This design was run with a modified .lib file in place of the original IHP SG13G2 PDK's. Gate delays, capacitances and power were changed (see the excerpt below), so these are not the results of the original IHP SG13G2. The PDK's .lef, .gds and wire RC files are unchanged.

<file path="src/rtl/seed_random_2_deck_dealer_if.sv">
// rtl/seed_random_2_deck_dealer_if.sv - deal request/response bundle between game FSM and deck dealer
interface seed_random_2_deck_dealer_if;
   logic [7:0] seed_i;
   logic       deal_req_i;
   logic       new_deck_i;
   logic       card_valid_o;
   logic [5:0] card_index_o;
   logic [3:0] card_rank_o;
   logic [1:0] card_suit_o;
   logic [3:0] card_points_o;
   logic [5:0] cards_left_o;
   logic       deck_empty_o;
   logic       busy_o;

   modport master (
      output seed_i, deal_req_i, new_deck_i,
      input  card_valid_o, card_index_o, card_rank_o, card_suit_o, card_points_o,
             cards_left_o, deck_empty_o, busy_o
   );

   modport slave (
      input  seed_i, deal_req_i, new_deck_i,
      output card_valid_o, card_index_o, card_rank_o, card_suit_o, card_points_o,
             cards_left_o, deck_empty_o, busy_o
   );
endinterface

</file>
<file path="src/rtl/seed_random_2_deck_dealer.sv">
// rtl/seed_random_2_deck_dealer.sv - seeded card dealer with used-mask linear probing
module seed_random_2_deck_dealer #(
   parameter int DECK_SIZE  = 52,
   parameter int SUIT_SIZE  = 13,
   parameter int ACE_POINTS = 11
) (
   input  logic                          clk_dp_c_i,
   input  logic                          rst_dp_c_i,
   seed_random_2_deck_dealer_if.slave    dealer
);
   typedef enum logic [1:0] {IDLE = 2'd0, PROBE = 2'd1, DONE = 2'd2} state_t;

   localparam logic [7:0] SEED_MOD   = 8'(DECK_SIZE);
   localparam logic [5:0] LAST_IDX   = 6'(DECK_SIZE - 1);
   localparam logic [5:0] FULL_COUNT = 6'(DECK_SIZE);
   localparam logic [5:0] SUIT_W     = 6'(SUIT_SIZE);
   localparam logic [3:0] ACE_W      = 4'(ACE_POINTS);

   state_t               state_q, state_d;
   logic [DECK_SIZE-1:0] used_q, used_d;
   logic [5:0]           probe_idx_q, probe_idx_d;
   logic [5:0]           cards_left_q, cards_left_d;
   logic [5:0]           card_index_q, card_index_d;
   logic [3:0]           card_rank_q, card_rank_d;
   logic [1:0]           card_suit_q, card_suit_d;
   logic [3:0]           card_points_q, card_points_d;

   logic [5:0]           seed_idx;
   logic [1:0]           dec_suit;
   logic [3:0]           dec_rank;
   logic [3:0]           dec_points;
   logic                 deck_empty;

   assign seed_idx   = 6'(dealer.seed_i % SEED_MOD);
   assign deck_empty = (cards_left_q == 6'd0);

   // Decode always follows the slot being probed so the mark cycle can register it directly.
   assign dec_suit   = 2'(probe_idx_q / SUIT_W);
   assign dec_rank   = 4'(probe_idx_q % SUIT_W) + 4'd1;
   assign dec_points = (dec_rank == 4'd1) ? ACE_W :
                       (dec_rank > 4'd10) ? 4'd10 : dec_rank;

   always_ff @(posedge clk_dp_c_i or negedge rst_dp_c_i) begin
      if (!rst_dp_c_i) begin
         state_q       <= IDLE;
         used_q        <= '0;
         probe_idx_q   <= 6'd0;
         cards_left_q  <= FULL_COUNT;
         card_index_q  <= 6'd0;
         card_rank_q   <= 4'd0;
         card_suit_q   <= 2'd0;
         card_points_q <= 4'd0;
      end else begin
         state_q       <= state_d;
         used_q        <= used_d;
         probe_idx_q   <= probe_idx_d;
         cards_left_q  <= cards_left_d;
         card_index_q  <= card_index_d;
         card_rank_q   <= card_rank_d;
         card_suit_q   <= card_suit_d;
         card_points_q <= card_points_d;
      end
   end

   always_comb begin
      state_d       = state_q;
      used_d        = used_q;
      probe_idx_d   = probe_idx_q;
      cards_left_d  = cards_left_q;
      card_index_d  = card_index_q;
      card_rank_d   = card_rank_q;
      card_suit_d   = card_suit_q;
      card_points_d = card_points_q;

      if (dealer.new_deck_i) begin
         state_d       = IDLE;
         used_d        = '0;
         cards_left_d  = FULL_COUNT;
         card_index_d  = 6'd0;
         card_rank_d   = 4'd0;
         card_suit_d   = 2'd0;
         card_points_d = 4'd0;
      end else begin
         unique case (state_q)
            IDLE: begin
               if (dealer.deal_req_i && !deck_empty) begin
                  probe_idx_d = seed_idx;
                  state_d     = PROBE;
               end
            end
            // PROBE is only entered with a free slot somewhere, so the scan always ends.
            PROBE: begin
               if (!used_q[probe_idx_q]) begin
                  used_d[probe_idx_q] = 1'b1;
                  cards_left_d        = cards_left_q - 6'd1;
                  card_index_d        = probe_idx_q;
                  card_rank_d         = dec_rank;
                  card_suit_d         = dec_suit;
                  card_points_d       = dec_points;
                  state_d             = DONE;
               end else begin
                  probe_idx_d = (probe_idx_q == LAST_IDX) ? 6'd0 : probe_idx_q + 6'd1;
               end
            end
            DONE: begin
               if (!dealer.deal_req_i) state_d = IDLE;
            end
            default: state_d = IDLE;
         endcase
      end
   end

   assign dealer.card_valid_o  = (state_q == DONE);
   assign dealer.busy_o        = (state_q == PROBE);
   assign dealer.card_index_o  = card_index_q;
   assign dealer.card_rank_o   = card_rank_q;
   assign dealer.card_suit_o   = card_suit_q;
   assign dealer.card_points_o = card_points_q;
   assign dealer.cards_left_o  = cards_left_q;
   assign dealer.deck_empty_o  = deck_empty;
endmodule
</file>
<file path="src/flat_wrapper.sv">
// flat-port wrapper written by rule: the top's interface ports become plain ports
module seed_random_2_deck_dealer_flat 
#(
   parameter int DECK_SIZE  = 52,
   parameter int SUIT_SIZE  = 13,
   parameter int ACE_POINTS = 11
)
  (clk_dp_c_i, rst_dp_c_i, dealer_seed_i, dealer_deal_req_i, dealer_new_deck_i, dealer_card_valid_o, dealer_card_index_o, dealer_card_rank_o, dealer_card_suit_o, dealer_card_points_o, dealer_cards_left_o, dealer_deck_empty_o, dealer_busy_o);
  seed_random_2_deck_dealer_if dealer_i ();
  input  logic clk_dp_c_i;
  input  logic rst_dp_c_i;
  input wire logic [$bits(dealer_i.seed_i)-1:0] dealer_seed_i;
  input wire logic [$bits(dealer_i.deal_req_i)-1:0] dealer_deal_req_i;
  input wire logic [$bits(dealer_i.new_deck_i)-1:0] dealer_new_deck_i;
  output wire logic [$bits(dealer_i.card_valid_o)-1:0] dealer_card_valid_o;
  output wire logic [$bits(dealer_i.card_index_o)-1:0] dealer_card_index_o;
  output wire logic [$bits(dealer_i.card_rank_o)-1:0] dealer_card_rank_o;
  output wire logic [$bits(dealer_i.card_suit_o)-1:0] dealer_card_suit_o;
  output wire logic [$bits(dealer_i.card_points_o)-1:0] dealer_card_points_o;
  output wire logic [$bits(dealer_i.cards_left_o)-1:0] dealer_cards_left_o;
  output wire logic [$bits(dealer_i.deck_empty_o)-1:0] dealer_deck_empty_o;
  output wire logic [$bits(dealer_i.busy_o)-1:0] dealer_busy_o;
  assign dealer_i.seed_i = dealer_seed_i;
  assign dealer_i.deal_req_i = dealer_deal_req_i;
  assign dealer_i.new_deck_i = dealer_new_deck_i;
  assign dealer_card_valid_o = dealer_i.card_valid_o;
  assign dealer_card_index_o = dealer_i.card_index_o;
  assign dealer_card_rank_o = dealer_i.card_rank_o;
  assign dealer_card_suit_o = dealer_i.card_suit_o;
  assign dealer_card_points_o = dealer_i.card_points_o;
  assign dealer_cards_left_o = dealer_i.cards_left_o;
  assign dealer_deck_empty_o = dealer_i.deck_empty_o;
  assign dealer_busy_o = dealer_i.busy_o;
  seed_random_2_deck_dealer #(.DECK_SIZE(DECK_SIZE), .SUIT_SIZE(SUIT_SIZE), .ACE_POINTS(ACE_POINTS)) u_core (.clk_dp_c_i(clk_dp_c_i), .rst_dp_c_i(rst_dp_c_i), .dealer(dealer_i));
endmodule
</file>
<file path="config.mk">
export PLATFORM = ihp-sg13g2
export DESIGN_NAME = seed_random_2_deck_dealer_flat
export DESIGN_NICKNAME = d
export VERILOG_FILES = /design/src/rtl/seed_random_2_deck_dealer_if.sv /design/src/rtl/seed_random_2_deck_dealer.sv /design/src/flat_wrapper.sv
export SDC_FILE = /design/constraint.sdc
export NUM_CORES = 1
export LEC_CHECK = 0
export CAP_MARGIN = 10
export CORE_MARGIN = 20
export CORE_UTILIZATION = 59
export DETAILED_ROUTE_END_ITERATION = 12
export DONT_BUFFER_PORTS = 1
export LIB_FILES = /design/modified/sg13g2_stdcell_typ_1p20V_25C.lib
export PLACE_DENSITY_LB_ADDON = 0.12
export SKIP_CTS_REPAIR_TIMING = 1
export SYNTH_ARGS = -nofsm -noshare
export SYNTH_HDL_FRONTEND = slang
export SYNTH_SLANG_ARGS = --single-unit
</file>
<file path="constraint.sdc">
create_clock -name clk_dp_c_i -period 2.6 [get_ports clk_dp_c_i]
set_input_delay 0.39 -clock clk_dp_c_i [delete_from_list [all_inputs] [get_ports clk_dp_c_i]]
set_output_delay 0.39 -clock clk_dp_c_i [all_outputs]
set_load 0.05 [all_outputs]
</file>
<file path="ihp-sg13g2_excerpts/config.mk">
# Some lines of ihp-sg13g2/config.mk
# The design's config.mk overrides what is set with ?=.
export DONT_USE_CELLS += \
sg13g2_lgcp_1 \
sg13g2_sighold \
sg13g2_slgcp_1 \
sg13g2_dfrbp_2
export IO_PLACER_V ?= Metal2
export IO_PLACER_H ?= Metal3
export CORE_MARGIN ?= 17.5
export PLACE_DENSITY ?= 0.65
export MIN_ROUTING_LAYER    ?= Metal2
export MAX_ROUTING_LAYER    ?= Metal5
</file>
<file path="ihp-sg13g2_excerpts/tech.lef">
# Some lines of ihp-sg13g2/lef/sg13g2_tech.lef
LAYER Metal2
  TYPE ROUTING ;
  DIRECTION VERTICAL ;
  PITCH 0.48 ;
  WIDTH 0.20 ;
END Metal2
LAYER Metal3
  TYPE ROUTING ;
  DIRECTION HORIZONTAL ;
  PITCH 0.42 ;
  WIDTH 0.20 ;
END Metal3
LAYER Metal4
  TYPE ROUTING ;
  DIRECTION VERTICAL ;
  PITCH 0.48 ;
  WIDTH 0.20 ;
END Metal4
LAYER Metal5
  TYPE ROUTING ;
  DIRECTION HORIZONTAL ;
  PITCH 0.42 ;
  WIDTH 0.20 ;
END Metal5
# Some lines of ihp-sg13g2/lef/sg13g2_stdcell.lef
SITE CoreSite
  CLASS CORE ;
  SIZE 0.48 BY 3.78 ;
END CoreSite
</file>
<file path="ihp-sg13g2_excerpts/setRC.tcl">
# Some lines of ihp-sg13g2/setRC.tcl
# kohm/um and pF/um, for estimates until the routed wires are extracted.
set_layer_rc -layer Metal2 -resistance 2.53519E-03 -capacitance 1.69121E-04
set_layer_rc -layer Metal3 -resistance 1.54329E-03 -capacitance 1.82832E-04
set_layer_rc -layer Metal4 -resistance 6.31424E-04 -capacitance 1.66454E-04
set_layer_rc -layer Metal5 -resistance 6.84051E-04 -capacitance 8.57431E-05
set_wire_rc -signal -resistance 2.07259E-03 -capacitance 1.73072E-04
set_wire_rc -clock -resistance 2.48603E-03 -capacitance 1.44812E-04
</file>
<file path="ihp-sg13g2_excerpts/modified/cells.lib">
/* modified .lib: these are not the original PDK's values */
/* Excerpt of the modified library that the flow read. It holds, for a selection of cell families,
   the type with the most instances after synthesis of run 1. It also covers part of the worst setup
   path after synthesis of run 1. Delay tables are given for some arcs of that path, cut to the rows
   and columns near its slews and loads. The other tables are samples, cut to their first index
   points. Other cells, attributes and tables are omitted. */
/* /design/modified/sg13g2_stdcell_typ_1p20V_25C.lib (modified) */
library (sg13g2_stdcell_typ_1p20V_25C) {
  delay_model : table_lookup;
  capacitive_load_unit (1,pf);
  leakage_power_unit : "1pW";
  time_unit : "1ns";
  voltage_unit : "1V";
  nom_voltage : 1.2;
  power_lut_template (POWER_7x7ds1) {
    variable_1 : input_transition_time;
    variable_2 : total_output_net_capacitance;
  }
  lu_table_template (TIMING_DELAY_7x7ds1) {
    variable_1 : input_net_transition;
    variable_2 : total_output_net_capacitance;
  }
  power_lut_template (passive_POWER_7x1ds1) {
    variable_1 : input_transition_time;
  }
  cell (sg13g2_a21oi_1) {
    area : 9.072;
    cell_leakage_power : 186.598;
    pin (Y) {
      direction : "output";
      function : "!((A1*A2)+B1)";
      timing () {
        related_pin : "A1";
        timing_sense : negative_unate;
        timing_type : combinational;
        cell_rise (TIMING_DELAY_7x7ds1) {
          index_1 ("0.0186, 0.0966, 0.174");
          index_2 ("0.001, 0.0234");
          values ( \
            "0.0478484, 0.182277", \
            "0.0741008, 0.215385", \
            "0.0884713, 0.243221" \
          );
        }
      }
    }
    pin (A1) {
      direction : "input";
      capacitance : 0.0029235;
    }
    pin (A2) {
      direction : "input";
      capacitance : 0.00295801;
    }
    pin (B1) {
      direction : "input";
      capacitance : 0.00279194;
    }
  }
  cell (sg13g2_and2_1) {
    area : 9.072;
    cell_leakage_power : 214.672;
    pin (X) {
      direction : "output";
      function : "(A*B)";
      timing () {
        related_pin : "A";
        timing_sense : positive_unate;
        timing_type : combinational;
        cell_rise (TIMING_DELAY_7x7ds1) {
          index_1 ("0.0186, 0.0966");
          index_2 ("0.001, 0.0234");
          values ( \
            "0.0716013, 0.145889", \
            "0.106366, 0.181705" \
          );
        }
      }
    }
    pin (A) {
      direction : "input";
      capacitance : 0.00264426;
    }
    pin (B) {
      direction : "input";
      capacitance : 0.00263756;
    }
  }
  cell (sg13g2_buf_1) {
    area : 7.2576;
    cell_leakage_power : 132.38;
    pin (X) {
      direction : "output";
      function : "A";
    }
    pin (A) {
      direction : "input";
      capacitance : 0.0026029;
    }
  }
  cell (sg13g2_buf_2) {
    area : 9.072;
    pin (X) {
      direction : "output";
      function : "A";
      timing () {
        related_pin : "A";
        timing_sense : positive_unate;
        timing_type : combinational;
        cell_fall (TIMING_DELAY_7x7ds1) {
          index_1 ("0.0966, 0.174, 0.3294");
          index_2 ("0.001, 0.0468");
          values ( \
            "0.106088, 0.174562", \
            "0.132088, 0.202639", \
            "0.168769, 0.244506" \
          );
        }
      }
    }
    pin (A) {
      direction : "input";
      capacitance : 0.00301215;
    }
  }
  cell (sg13g2_dfrbpq_1) {
    area : 48.9888;
    cell_leakage_power : 1118.03;
    pin (Q) {
      direction : "output";
      function : "IQ";
      timing () {
        related_pin : "CLK";
        timing_sense : non_unate;
        timing_type : rising_edge;
        cell_rise (TIMING_DELAY_7x7ds1) {
          index_1 ("0.0186, 0.0966");
          index_2 ("0.001, 0.0234");
          values ( \
            "0.221963, 0.31461", \
            "0.275314, 0.368777" \
          );
        }
      }
    }
    pin (CLK) {
      direction : "input";
      capacitance : 0.00376676;
      internal_power () {
        rise_power (passive_POWER_7x1ds1) {
          index_1 ("0.0186, 0.0966");
          values ( \
            "0.0138085, 0.0133256" \
          );
        }
      }
    }
    pin (D) {
      direction : "input";
      capacitance : 0.00193068;
    }
    pin (RESET_B) {
      direction : "input";
      capacitance : 0.00691786;
    }
    ff (IQ,IQN) {
      clear : "RESET_B'";
      clocked_on : "CLK";
      next_state : "D";
    }
  }
  cell (sg13g2_inv_1) {
    area : 5.4432;
    cell_leakage_power : 74.9738;
    pin (Y) {
      direction : "output";
      function : "!(A)";
      timing () {
        related_pin : "A";
        timing_sense : negative_unate;
        timing_type : combinational;
        cell_rise (TIMING_DELAY_7x7ds1) {
          index_1 ("0.0186, 0.0966, 0.174");
          index_2 ("0.001, 0.0234, 0.039");
          values ( \
            "0.0228268, 0.0942356, 0.142232", \
            "0.0442151, 0.141391, 0.1913", \
            "0.0548998, 0.178743, 0.234473" \
          );
        }
      }
    }
    pin (A) {
      direction : "input";
      capacitance : 0.00272408;
    }
  }
  cell (sg13g2_mux2_1) {
    area : 18.144;
    cell_leakage_power : 248.802;
    pin (X) {
      direction : "output";
      function : "(!S*A0)+(S*A1)";
    }
    pin (A0) {
      direction : "input";
      capacitance : 0.00272494;
    }
    pin (A1) {
      direction : "input";
      capacitance : 0.00282692;
    }
    pin (S) {
      direction : "input";
      capacitance : 0.0049493;
    }
  }
  cell (sg13g2_mux4_1) {
    area : 38.1024;
    pin (X) {
      direction : "output";
      function : "(A0*(!S0*!S1))+(A1*(S0*!S1))+(A2*(!S0*S1))+(A3*(S0*S1))";
      timing () {
        related_pin : "A2";
        timing_sense : positive_unate;
        timing_type : combinational;
        cell_fall (TIMING_DELAY_7x7ds1) {
          index_1 ("0.0186, 0.0966, 0.174");
          index_2 ("0.001, 0.0234");
          values ( \
            "0.171583, 0.253442", \
            "0.203847, 0.285718", \
            "0.229408, 0.311485" \
          );
        }
      }
    }
    pin (A0) {
      direction : "input";
      capacitance : 0.00272675;
    }
    pin (A1) {
      direction : "input";
      capacitance : 0.00270455;
    }
    pin (A2) {
      direction : "input";
      capacitance : 0.00272543;
    }
    pin (A3) {
      direction : "input";
      capacitance : 0.00278595;
    }
    pin (S0) {
      direction : "input";
      capacitance : 0.0080838;
    }
    pin (S1) {
      direction : "input";
      capacitance : 0.00491769;
    }
  }
  cell (sg13g2_nand2_1) {
    area : 7.2576;
    cell_leakage_power : 106.432;
    pin (Y) {
      direction : "output";
      function : "!(A*B)";
      internal_power () {
        related_pin : "B";
        rise_power (POWER_7x7ds1) {
          index_1 ("0.0186, 0.0966");
          index_2 ("0.001, 0.0234");
          values ( \
            "0.00195651, 0.00210449", \
            "0.0018035, 0.00196796" \
          );
        }
      }
    }
    pin (A) {
      direction : "input";
      capacitance : 0.00412688;
    }
    pin (B) {
      direction : "input";
      capacitance : 0.00425871;
    }
  }
  cell (sg13g2_nand4_1) {
    area : 10.8864;
    pin (Y) {
      direction : "output";
      function : "!(A*B*C*D)";
      timing () {
        related_pin : "D";
        timing_sense : negative_unate;
        timing_type : combinational;
        cell_fall (TIMING_DELAY_7x7ds1) {
          index_1 ("0.3294, 0.6408");
          index_2 ("0.001, 0.0234");
          values ( \
            "0.259233, 0.601826", \
            "0.318978, 0.718041" \
          );
        }
      }
    }
    pin (A) {
      direction : "input";
      capacitance : 0.00410557;
    }
    pin (B) {
      direction : "input";
      capacitance : 0.00430479;
    }
    pin (C) {
      direction : "input";
      capacitance : 0.00433157;
    }
    pin (D) {
      direction : "input";
      capacitance : 0.00428906;
    }
  }
  cell (sg13g2_nor2_1) {
    area : 7.2576;
    cell_leakage_power : 176.627;
    pin (Y) {
      direction : "output";
      function : "!(A+B)";
    }
    pin (A) {
      direction : "input";
      capacitance : 0.00440899;
    }
    pin (B) {
      direction : "input";
      capacitance : 0.00423264;
    }
  }
  cell (sg13g2_nor3_2) {
    area : 16.3296;
    pin (Y) {
      direction : "output";
      function : "!(A+B+C)";
      timing () {
        related_pin : "B";
        timing_sense : negative_unate;
        timing_type : combinational;
        cell_rise (TIMING_DELAY_7x7ds1) {
          index_1 ("0.0186, 0.0966, 0.174");
          index_2 ("0.001, 0.0468");
          values ( \
            "0.0750491, 0.312498", \
            "0.103523, 0.346246", \
            "0.120414, 0.376623" \
          );
        }
      }
    }
    pin (A) {
      direction : "input";
      capacitance : 0.00835155;
    }
    pin (B) {
      direction : "input";
      capacitance : 0.00834011;
    }
    pin (C) {
      direction : "input";
      capacitance : 0.00807918;
    }
  }
  cell (sg13g2_o21ai_1) {
    area : 9.072;
    cell_leakage_power : 159.566;
    pin (Y) {
      direction : "output";
      function : "!((A1+A2)*B1)";
      timing () {
        related_pin : "A1";
        timing_sense : negative_unate;
        timing_type : combinational;
        cell_fall (TIMING_DELAY_7x7ds1) {
          index_1 ("0.0186, 0.0966, 0.174");
          index_2 ("0.001, 0.0234");
          values ( \
            "0.0658066, 0.200765", \
            "0.103961, 0.250708", \
            "0.127638, 0.292943" \
          );
        }
      }
      internal_power () {
        related_pin : "B1";
        rise_power (POWER_7x7ds1) {
          index_1 ("0.0186, 0.0966, 0.174");
          index_2 ("0.001, 0.0234, 0.039");
          values ( \
            "0.00321062, 0.00418424, 0.00416979", \
            "0.00291987, 0.00373678, 0.00381066", \
            "0.00320097, 0.00346254, 0.00372104" \
          );
        }
      }
    }
    pin (A1) {
      direction : "input";
      capacitance : 0.00360756;
    }
    pin (A2) {
      direction : "input";
      capacitance : 0.00357444;
    }
    pin (B1) {
      direction : "input";
      capacitance : 0.0034343;
    }
  }
  cell (sg13g2_or2_1) {
    area : 9.072;
    cell_leakage_power : 211.407;
    pin (X) {
      direction : "output";
      function : "(A+B)";
      timing () {
        related_pin : "A";
        timing_sense : positive_unate;
        timing_type : combinational;
        cell_rise (TIMING_DELAY_7x7ds1) {
          index_1 ("0.0186, 0.0966");
          index_2 ("0.001, 0.0234");
          values ( \
            "0.055803, 0.121118", \
            "0.0925951, 0.158428" \
          );
        }
      }
    }
    pin (A) {
      direction : "input";
      capacitance : 0.00241938;
    }
    pin (B) {
      direction : "input";
      capacitance : 0.00225118;
    }
  }
  cell (sg13g2_xnor2_1) {
    area : 14.5152;
    cell_leakage_power : 297.994;
    pin (Y) {
      direction : "output";
      function : "!(A^B)";
      timing () {
        related_pin : "A";
        timing_sense : non_unate;
        timing_type : combinational;
        cell_rise (TIMING_DELAY_7x7ds1) {
          index_1 ("0.0186, 0.0966, 0.174");
          index_2 ("0.001, 0.0234");
          values ( \
            "0.0919294, 0.315041", \
            "0.138475, 0.369405", \
            "0.16739, 0.41636" \
          );
        }
      }
    }
    pin (A) {
      direction : "input";
      capacitance : 0.00764563;
    }
    pin (B) {
      direction : "input";
      capacitance : 0.0069201;
    }
  }
}
</file>
# results with the modified .lib
==> Cells and area after synthesis of run 1, for the excerpt's cell types <==
{ "synth_cells_by_type": {"columns": ["cell_type", "n", "total_area_um2"], "rows": [
  ["nand2_1", 102, 740.3],
  ["o21ai_1", 97, 880.0],
  ["dfrbpq_1", 82, 4017.1],
  ["nor2_1", 50, 362.9],
  ["a21oi_1", 47, 426.4],
  ["buf_1", 37, 268.5],
  ["inv_1", 18, 98.0],
  ["and2_1", 14, 127.0],
  ["mux2_1", 13, 235.9],
  ["mux4_1", 9, 342.9],
  ["xnor2_1", 7, 101.6],
  ["buf_2", 5, 45.4],
  ["or2_1", 5, 45.4],
  ["nand4_1", 3, 32.7],
  ["nor3_2", 2, 32.7],
  ["other types (20)", 161, 1911.6],
  ["all cells", 652, 9668.1]
]} }

==> Slew, load and delay along the worst setup path after synthesis of run 1 <==
Ideal clock, no wire load.
{ "synth_launch": {"path_type": "reg2reg", "launch_clock_arrival_ns": 0.0000} }
{ "synth_path_arcs": {"columns": ["cell_type", "pins", "edges", "in_slew_ns", "fanout", "output_load_pF", "cell_delay_ns", "out_arrival_ns"], "rows": [
  ["dfrbpq_1", "CLK -> Q", "rise -> rise", 0.0000, 1, 0.0199, 0.2874, 0.2874],
  ["buf_16", "A -> X", "rise -> rise", 0.1276, 10, 0.0977, 0.1341, 0.4215],
  ["mux2_2", "S -> X", "rise -> fall", 0.0461, 1, 0.0027, 0.1764, 0.5979],
  ["mux4_1", "A2 -> X", "fall -> fall", 0.0369, 1, 0.0083, 0.2060, 0.8039],
  ["nor3_2", "B -> Y", "fall -> rise", 0.0554, 1, 0.0037, 0.1027, 0.9065],
  ["o21ai_1", "A1 -> Y", "rise -> fall", 0.0795, 1, 0.0041, 0.1154, 1.0219],
  ["buf_4", "A -> X", "fall -> fall", 0.0758, 6, 0.0276, 0.1182, 1.1402],
  ["nor3_2", "B -> Y", "fall -> rise", 0.0407, 7, 0.0448, 0.3118, 1.4520],
  ["nand4_1", "D -> Y", "rise -> fall", 0.3594, 1, 0.0030, 0.2955, 1.7474],
  ["buf_2", "A -> X", "fall -> fall", 0.1634, 8, 0.0270, 0.1684, 1.9158],
  ["o21ai_1", "A2 -> Y", "fall -> rise", 0.0623, 1, 0.0019, 0.1158, 2.0317]
]} }
{ "synth_path_end": {"arrival_ns": 2.0317, "t_required_ns": 2.3884, "path_slack_ns": 0.3568} }

# results with the modified .lib
==> flow_summary_export.csv, run 1 <==
group,metric,value,unit
die,die_area,28200,um2
clocking,clkSinkCount,82,
die,ioPinCount,37,
grt,grt_max_degree,83,
sta,layout_setup_ws,0.114,ns
power_and_ir_drop,leakage,653,nW
sta,drv_fanout,1,
setup_path,critPathBufInv,3,
power_and_ir_drop,p_per_area,566,nW/um2
detailed_routing,drtIter0Drc,353,
detailed_routing,wirelength,19900,um
logic_synthesis,yosysSeqAreaShare,41.5,%
sta,final_hold_viol_count,0,
clocking,cts_made_buffers,17,
final_layout,fin_util,64.6,%
logic_synthesis,ys_types,35,
grt,grt_overflow_total,0,
final_layout,final_layout_size_suffix_gt1_share,8.12,%
logic_synthesis,synth_top_cells_by_count,"nand2_1 (102), o21ai_1 (97), dfrbpq_1 (82)",
detailed_routing,first_pass_iters,4,
detailed_routing,post_drt_wl_per_cell,27.9,um
setup_path,crit_chain,"buf_2 > buf_1 > nand2_2 > a21oi_1 > a221oi_1 > a221oi_1 > buf_1 > o21ai_1 > and2_1 > o21ai_1",
placement,hpwl,14500,um
clocking,path_clk_slew,0.05,ns
final_layout,fin_area,10300,um2
final_layout,fill_cells,825,
clocking,cts_root_buf,"buf_4",
setup_path,max_stage_delay,0.32,ns
logic_synthesis,syn_nets,664,
die,start_util,60.7,%
clocking,h-tree-depth,4,
logic_synthesis,syn_inst,652,
logic_synthesis,syn-cell-area,9670,um2
setup_path,arrival,2.59,ns
logic_synthesis,ys_seq_elements,82,
placement,place_area,9630,um2
power_and_ir_drop,ir_worst_vdd,12.6,mV
die,fp.coreArea,15900,um2
detailed_routing,vias_per_cell,6.98,
logic_synthesis,synth_most_common_cell,"nand2_1",
run_status,status,"complete, but fails checks",
setup_path,slowest_stage,"o21ai_1",
setup_path,critPathTopFamily,"compound AO/OA/AOI/OAI gates",
detailed_routing,post-route-drc-count,0,
die,die_h,168,um
sta,finClkSkew,0.00971,ns
grt,antenna_found_initial,0,
run_status,violations,"fanout limit",
setup_path,crit_fanout,8,
setup_path,end_kind,"register",
clocking,cts_buffer_depth,2,
logic_synthesis,synth_top_cell_by_area,"dfrbpq_1",
sta,fmax,402,MHz
setup_path,critical_path_class,"register to register",
sta,worstMarginPinSlew,0.587,ns
placement,dpl_worst_slack,-0.0532,ns
logic_synthesis,synth_top_area_share,41.5,%
clocking,clock_latency,0.40,ns
die,fp-row-count,33,
grt,grt_pass1_wl,31600,um
placement,routabilityCongestion,0.522,
power_and_ir_drop,total_power,5.82,mW
logic_synthesis,synth.area.top_cells,"dfrbpq_1 (42%), o21ai_1 (9.1%), nand2_1 (7.7%), a21oi_1 (4.4%), nor2_1 (3.8%)",
grt,grt_usage,9.68,%
die,taps,0,
sta,slew_headroom,76.6,%
logic_synthesis,ys.flop_type,"dfrbpq_1",
sta,setup_viol_count_final,0,
grt,grt_pass1_vias,4834,
logic_synthesis,yosysWarningCount,1,
flow_run,cap_viol_max_count,0,
detailed_routing,vias,4987,
sta,finalCriticalPeriod,2.49,ns
final_layout,finalNetCount,714,
hold_path,min_path_type,"primary input to register",
logic_synthesis,syn_area_per_cell,14.8,um2
final_layout,syn_to_final_growth,6.47,%
clocking,cts_tree,"built",
sta,finalCritPeriodShare,95.6,%
detailed_routing,ant_nets,0,
die,die_w,168,um
placement,io_buffers,0,
sta,slew_violations,0,
setup_path,cp-start-kind,"register",
setup_path,required,2.70,ns
final_layout,antennaDiodeCount,0,
-- layout make-up --
type | instances | area [um2] | share of cell area [%]
inverters | 23 | 145 | 1.41
clock buffers | 31 | 595 | 5.78
repair buffers | 91 | 709 | 6.89
flip-flops and latches | 82 | 4020 | 39.0
multi-input cells | 487 | 4830 | 46.9
-- worst register-to-register path: cells and delay by family (launching register included) --
kind                   cells  stage delay [ns]
buffers and inverters      3             0.62
AOI/OAI and AO/OA          5             0.92
and+or+nand+nor            2             0.36
DFF                        1             0.29
-- state kept, by name, summed over array words and instances (netlist names) --
register                     flops
u_core.dealer.card_points_o      4
u_core.probe_idx_q               6
u_core.state_q                   2
u_core.dealer.card_index_o       6
u_core.dealer.card_suit_o        2
u_core.used_q                   52
u_core.dealer.cards_left_o       6
u_core.dealer.card_rank_o        4
-- routing by layer --
layer | wire (um) | global-route usage, % | up-vias
Metal5 | 35 | 0.0375 | -
Metal4 | 1320 | 0.550 | 4
Metal3 | 8730 | 15.1 | 253
Metal2 | 9830 | 24.2 | 2306
Metal1 | - | - | 2424
-- logic make-up (layout without fill, tap and decap cells) --
logic type | after synthesis | in the layout | synth area share [%]
muxes | 26 | 26 | 6.81
buffers and inverters | 83 | 145 | 8.56
AOI/OAI and AO/OA | 188 | 188 | 19.1
DFF | 82 | 82 | 41.5
and+or+nand+nor | 264 | 264 | 22.6
xor gates and xnor gates | 9 | 9 | 1.35
-- final timing paths --
check / from / end / slack, ns / depth (start not counted)
worst max-delay path: u_core.probe_idx_q[0] / u_core.probe_idx_q[0] / 0.11 / 10
worst min-delay path: dealer_new_deck_i / u_core.used_q[50] / 0.05 / 1
worst max register to register: u_core.probe_idx_q[0] / u_core.probe_idx_q[0] / 0.11 / 10
worst min register to register: u_core.used_q[50] / u_core.used_q[50] / 0.41 / 2
max in group asynchronous: rst_dp_c_i / u_core.dealer.card_suit_o[0] / 2.38 / 0
min in group asynchronous: rst_dp_c_i / u_core.used_q[28] / 0.14 / 0
-- placed cells by master (no fill, tap or decap), drive strengths merged --
| cell type | instances |
|---|---|
| mux4 | 9 |
| mux2 | 17 |
| nand3b | 3 |
| dfrbpq | 82 |
| nor2b | 12 |
| or3 | 1 |
| xor2 | 2 |
| nand3 | 21 |
| nand2b | 28 |
| and3 | 6 |
| nand4 | 3 |
| a221oi | 13 |
| o21ai | 97 |
| nand2 | 104 |
| nor4 | 3 |
| and2 | 14 |
| inv | 23 |
| xnor2 | 7 |
| a21oi | 47 |
| or2 | 5 |
| a21o | 10 |
| a22oi | 21 |
| nor3 | 14 |
| nor2 | 50 |
| buf | 122 |
-- metrics by stage --
| step | hold slack (ns) | instances | TNS (ns) |
|---|---|---|---|
| 2_1_floorplan | 0.365 | 652 | 0 |
| 3_3_place_gp | 0.396 | 677 | 0 |
| 3_5_place_dp | 0.394 | 678 | -0.123 |
| 4_1_cts | 0.0545 | 709 | -0.350 |
| 5_1_grt | 0.0435 | 714 | -0.0735 |
| 6_report | 0.0532 | 714 | 0 |
-- power by group --
group | internal, mW | switching, mW | total, mW
clock | 0.747 | 0.423 | 1.17
sequential | 2.35 | 0.166 | 2.51
combinational | 0.958 | 1.18 | 2.14
(Power assumes the default switching activity.)
==> inputs of run 2 (changes only) <==
- ABC_AREA: not set -> 1
- CTS_CLUSTER_SIZE: not set -> 6
# results with the modified .lib
==> run 2 against run 1 <==
The run still ends with fanout limit unresolved. Synthesized cell count shrank 9.8%. Count of clock-buffer cells in the layout unchanged. Global-route usage fell by 0.98 points. Setup slack gained 0.062 ns. Register-to-register slack gained 0.06 ns. Cell count down 11%. Combinational power down 21%. Critical path depth is 4 higher. First-iteration DRC count down 37%. Critical endpoint is now u_core.dealer.card_points_o[3]. Largest cell class is now registers.
==> flow_summary_export.csv, run 2 <==
group,metric,value,unit
setup_path,critPathTopFamily,"simple AND/OR/NAND/NOR gates",
logic_synthesis,synth_top_cell_by_area,"dfrbpq_1",
final_layout,regArea,4020,um2
logic_synthesis,synth_top_cells_by_count,"inv_1 (121), nor2_1 (97), dfrbpq_1 (82)",
final_layout,syn_to_final_growth,8.65,%
grt,grt_overflow_total,0,
power_and_ir_drop,p_switching,1.75,mW
logic_synthesis,synth_most_common_cell,"inv_1",
grt,antenna_found_initial,0,
detailed_routing,wirelength,15900,um
detailed_routing,vias_per_cell,6.39,
grt,grt_max_degree,83,
logic_synthesis,yosysWarningCount,1,
power_and_ir_drop,internal_power,3.76,mW
setup_path,max_stage_delay,0.37,ns
sta,setup_viol_count_final,0,
final_layout,final_common_cell,"inv_1",
hold_path,whs_path_depth,1,
setup_path,rr_worst_depth,14,
sta,worstMarginPinSlew,0.583,ns
detailed_routing,ant_nets,0,
final_layout,multiInputGateArea,3270,um2
setup_path,ff2ff_setup_slack,0.18,ns
die,fp.coreArea,13400,um2
setup_path,crit_end,"u_core.dealer.card_points_o[3]",
sta,finClkSkew,0.00425,ns
logic_synthesis,synth_top_area_share,48.1,%
sta,final_hold_viol_count,0,
setup_path,reg2reg_from,"u_core.probe_idx_q[1]",
final_layout,final_cells,639,
logic_synthesis,syn-cell-area,8350,um2
sta,drv_fanout,1,
die,taps,0,
final_layout,final_cell_mix,"inv_1 (120), nor2_1 (95), dfrbpq_1 (79)",
die,die_h,159,um
detailed_routing,post_drt_wl_per_cell,24.9,um
logic_synthesis,yosysSeqAreaShare,48.1,%
setup_path,cp_num_cells,14,
detailed_routing,vias,4084,
final_layout,fill_cells,692,
setup_path,slowest_stage,"dfrbpq_2",
clocking,path_clk_slew,0.04,ns
die,die_w,159,um
power_and_ir_drop,seqPwrFrac,48.0,%
setup_path,crit_chain,"nor2_2 > inv_4 > nor2_1 > and2_1 > a221oi_1 > nand4_1 > a21oi_2 > nor2_2 > nor2_1 > nand2_2 > inv_4 > buf_4 > a22oi_1 > o21ai_1",
placement,place_area,8420,um2
power_and_ir_drop,clockPowerShare,21.2,%
sta,tns,0,ns
sta,fmax,413,MHz
grt,grt_pass1_wl,25500,um
sta,rsz0062_at_grt,"false",
hold_path,min_path_type,"primary input to register",
clocking,cts_root_buf,"buf_4",
power_and_ir_drop,p_per_area,607,nW/um2
final_layout,largest_reg_flops,52,
logic_synthesis,syn_inst,588,
placement,io_buffers,0,
final_layout,antennaDiodeCount,0,
die,ioPinCount,37,
logic_synthesis,ys_seq_elements,82,
flow_run,cap_viol_max_count,0,
setup_path,r2r_end,"u_core.dealer.card_points_o[3]",
sta,slew_headroom,76.7,%
setup_path,end_kind,"register",
sta,finalCriticalPeriod,2.42,ns
setup_path,critical_path_class,"register to register",
setup_path,required,2.79,ns
setup_path,setup.worst_path.start,"u_core.probe_idx_q[1]",
placement,dp.cells,606,
logic_synthesis,synth.area.top_cells,"dfrbpq_1 (48%), a22oi_1 (9.6%), nor2_1 (8.4%), inv_1 (7.9%), a21oi_1 (6.2%)",
setup_path,arrival,2.61,ns
clocking,clock_latency,0.40,ns
detailed_routing,first_pass_iters,5,
logic_synthesis,syn_nets,600,
power_and_ir_drop,leakage,525,nW
logic_synthesis,ys.flop_type,"dfrbpq_1",
clocking,cts_made_buffers,17,
detailed_routing,post-route-drc-count,0,
clocking,clkSinkCount,82,
power_and_ir_drop,switching_share,31.7,%
logic_synthesis,ys_types,32,
detailed_routing,drtIter0Drc,222,
final_layout,final_layout_size_suffix_gt1_share,15.2,%
placement,hpwl,11900,um
logic_synthesis,syn_area_per_cell,14.2,um2
run_status,status,"complete, but fails checks",
die,die_area,25300,um2
clocking,cts_tree,"built",
final_layout,regMostFlops,"u_core.used_q",
sta,slew_violations,0,
clocking,cts_buffer_depth,2,
die,fp-row-count,30,
die,start_util,62.1,%
setup_path,crit_fanout,7,
run_status,violations,"fanout limit",
final_layout,finalNetCount,639,
clocking,h-tree-depth,4,
final_layout,fin_area,9070,um2
sta,finalCritPeriodShare,93.2,%
grt,grt_pass1_vias,3983,
grt,grt_usage,8.71,%
setup_path,cp-start-kind,"register",
setup_path,critPathBufInv,3,
power_and_ir_drop,combPwrFrac,30.8,%
power_and_ir_drop,ir_worst_vdd,13.7,mV
placement,routabilityCongestion,0.518,
[run 2: changes by cell type after synthesis, moves of 10 or more]
cell / change
nand2b_1: -27
a22oi_1: +53
inv_1: +103
a21oi_1: +10
nor2_2: +21
mux2_1: -13
nor2_1: +47
o21ai_1: -83
nand2_1: -88
nand3_1: -17
buf_1: -31
[run 2: cells by family after synthesis]
family                 after synthesis  synth area share [%]
XOR/XNOR                             2                 0.348
flip-flops                          82                  48.1
buffers and inverters              157                  13.0
AND/OR/NAND/NOR                    190                  19.2
AO/OA/AOI/OAI                      157                  19.4
[run 2: area by class of cell]
| cell class | count | share of cell area, % |
|---|---|---|
| Inverter | 136 | 8.84 |
| Clock buffer | 31 | 6.56 |
| Timing Repair Buffer | 41 | 4.18 |
| Multi-Input combinational cell | 349 | 36.1 |
| Sequential cell | 82 | 44.3 |
[run 2: routing by layer]
metal   wire length [um]  track usage, %  vias up
Metal4               633          0.0893        0
Metal1                 -               -     2066
Metal3              7650            14.6      147
Metal5                 0               0        -
Metal2              7620            20.9     1871
[run 2: worst min path at each step]
| stage | startpoint | to | slack [ns] |
|---|---|---|---|
| 6_report | dealer_new_deck_i | u_core.used_q[42] | 0.06 |
| 5_1_grt | dealer_new_deck_i | u_core.used_q[41] | 0.04 |
| 4_1_cts | dealer_new_deck_i | u_core.used_q[42] | 0.06 |
| 3_5_place_dp | u_core.used_q[23] | u_core.used_q[23] | 0.38 |
| 3_3_place_gp | u_core.used_q[41] | u_core.used_q[41] | 0.38 |
| 2_1_floorplan | u_core.used_q[31] | u_core.used_q[31] | 0.37 |
[run 2: power by group through the flow]
stage	clock network [mW]	registers, mW	logic, mW
2_1_floorplan	0	2.63	1.41
3_3_place_gp	0	2.67	1.61
3_5_place_dp	0	2.67	1.65
4_1_cts	1.18	2.64	1.66
5_1_grt	1.23	2.66	1.87
6_report	1.17	2.64	1.70
[run 2: worst register-to-register path, delay by kind of cell, from the launching register on]
kind	cells	stage delay, ns
simple gates	7	1.08
buf+inv	3	0.32
compound gates	4	0.46
flops	1	0.37
[run 2: metrics by stage]
step | hold WS (ns) | utilization [%] | power [mW] | worst slack (ns)
4_1_cts | 0.0557 | 67.0 | 5.48 | -0.0371
5_1_grt | 0.0361 | 67.5 | 5.76 | 0.00417
3_3_place_gp | 0.381 | 62.6 | 4.28 | 0.0308
2_1_floorplan | 0.366 | - | 4.04 | 0.430
6_report | 0.0605 | 67.5 | 5.51 | 0.177
3_5_place_dp | 0.384 | 62.6 | 4.32 | -0.00509
==> inputs of run 3 (changes only) <==
- PLACE_DENSITY_LB_ADDON: 0.12 -> 0.3
# results with the modified .lib
==> run 3 against run 2 <==
The flow still finishes with violations (fanout limit). Routed wire length is 0.57% lower. Clock skew increased by 0.00057 ns. Power grew 0.48%. Largest cell class unchanged. Count of clock-buffer cells in the layout is the same. Critical path depth is 7 lower. Die area unchanged. Clock power about the same. Critical path type is now register to output pin. Global-route usage down 0.066 points. Cell count grew 1.3%. Worst hold slack improved by 0.0029 ns. Setup slack worse by 0.022 ns.
==> flow_summary_export.csv, run 3 (synthesis gave the netlist of run 2 again) <==
group,metric,value,unit
final_layout,final_common_cell,"inv_1",
clocking,path_clk_slew,0.04,ns
clocking,h-tree-depth,4,
clocking,clkSinkCount,82,
hold_path,min_path_type,"primary input to register",
sta,worstMarginPinSlew,0.604,ns
power_and_ir_drop,total_power,5.54,mW
die,fp.coreArea,13400,um2
sta,slew_violations,0,
clocking,cts_root_buf,"buf_4",
detailed_routing,vias,4167,
die,die_h,159,um
detailed_routing,first_pass_iters,4,
setup_path,slowest_stage,"nand2_1",
placement,dp.cells,613,
grt,antenna_found_initial,0,
final_layout,syn_to_final_growth,8.78,%
sta,drv_fanout,1,
grt,grt_overflow_total,0,
detailed_routing,ant_nets,0,
final_layout,fin_area,9080,um2
clocking,cts_buffer_depth,2,
grt,grt_usage,8.64,%
placement,hpwl,11800,um
sta,slew_headroom,75.9,%
power_and_ir_drop,p_per_area,609,nW/um2
setup_path,end_kind,"output pin",
sta,finalCriticalPeriod,2.45,ns
die,die_w,159,um
clocking,clock_latency,0.40,ns
final_layout,regMostFlops,"u_core.used_q",
final_layout,fill_cells,672,
setup_path,crit_chain,"inv_1 > nand2_1 > nor2_1 > inv_1 > nor3_1 > nand2_1 > inv_2",
placement,io_buffers,0,
sta,fmax,409,MHz
setup_path,critPathTopFamily,"simple AND/OR/NAND/NOR gates",
placement,routabilityCongestion,0.526,
final_layout,final_cell_mix,"inv_1 (120), nor2_1 (96), dfrbpq_1 (80)",
setup_path,crit_fanout,4,
sta,finalCritPeriodShare,94.0,%
final_layout,final_layout_size_suffix_gt1_share,14.1,%
die,start_util,62.1,%
setup_path,critical_path_class,"register to output pin",
sta,setup_viol_count_final,0,
sta,tns,0,ns
die,taps,0,
setup_path,cp-start-kind,"register",
final_layout,largest_reg_flops,52,
flow_run,cap_viol_max_count,0,
setup_path,arrival,2.06,ns
detailed_routing,post_drt_wl_per_cell,24.4,um
clocking,cts_tree,"built",
run_status,violations,"fanout limit",
detailed_routing,post-route-drc-count,0,
die,die_area,25300,um2
final_layout,final_cells,647,
run_status,status,"complete, but fails checks",
power_and_ir_drop,leakage,528,nW
clocking,cts_made_buffers,17,
grt,grt_pass1_vias,4006,
detailed_routing,wirelength,15800,um
final_layout,antennaDiodeCount,0,
detailed_routing,drtIter0Drc,285,
setup_path,max_stage_delay,0.35,ns
sta,final_hold_viol_count,0,
detailed_routing,vias_per_cell,6.44,
die,fp-row-count,30,
setup_path,critPathBufInv,3,
grt,grt_pass1_wl,25500,um
power_and_ir_drop,ir_worst_vdd,19.4,mV
final_layout,finalNetCount,647,
die,ioPinCount,37,
setup_path,required,2.21,ns
placement,place_area,8440,um2
sta,finClkSkew,0.00482,ns
grt,grt_max_degree,83,
run 3: changes by cell type in the layout (fill, tap and decap cells not counted), sizes merged:
cell,delta
buf,+8
run 3: cell type report:
class                   instances  area, um2  area share (%)
flip-flops and latches         82       4020            44.3
multi-input cells             349       3270            35.9
inverters                     136        798            8.79
clock buffers                  31        595            6.55
repair buffers                 49        405            4.45
run 3: report_power, final:
| group | total [mW] | internal [mW] | switching [mW] |
|---|---|---|---|
| sequential | 2.63 | 2.41 | 0.224 |
| clock | 1.16 | 0.747 | 0.415 |
| combinational | 1.74 | 0.622 | 1.12 |
run 3: final timing paths:
path,startpoint,endpoint,slack [ns],cells past startpoint
max,u_core.dealer.cards_left_o[0],dealer_deck_empty_o,0.15,7
max in group asynchronous,rst_dp_c_i,u_core.used_q[32],2.40,0
min,dealer_new_deck_i,u_core.used_q[40],0.06,1
min reg2reg,u_core.used_q[39],u_core.used_q[39],0.40,2
max reg2reg,u_core.probe_idx_q[1],u_core.dealer.cards_left_o[5],0.18,15
min in group asynchronous,rst_dp_c_i,u_core.dealer.card_suit_o[0],0.15,0
run 3: routing by layer:
| layer | up-vias | routed length (um) | GRT usage [%] |
|---|---|---|---|
| Metal1 | 2083 | - | - |
| Metal2 | 1911 | 7720 | 21.5 |
| Metal3 | 168 | 7130 | 13.8 |
| Metal4 | 5 | 930 | 0.196 |
| Metal5 | - | 39 | 0 |
run 3: metrics by stage:
| stage | hold WS, ns | utilization [%] | setup slack [ns] |
|---|---|---|---|
| finish | 0.0634 | 67.6 | 0.155 |
| CTS | 0.0571 | 67.2 | 0.0729 |
| global route | 0.0316 | 67.6 | -0.00705 |
| floorplan | 0.366 | - | 0.430 |
| detailed placement | 0.382 | 62.8 | 0.101 |
| global placement | 0.377 | 62.8 | 0.209 |
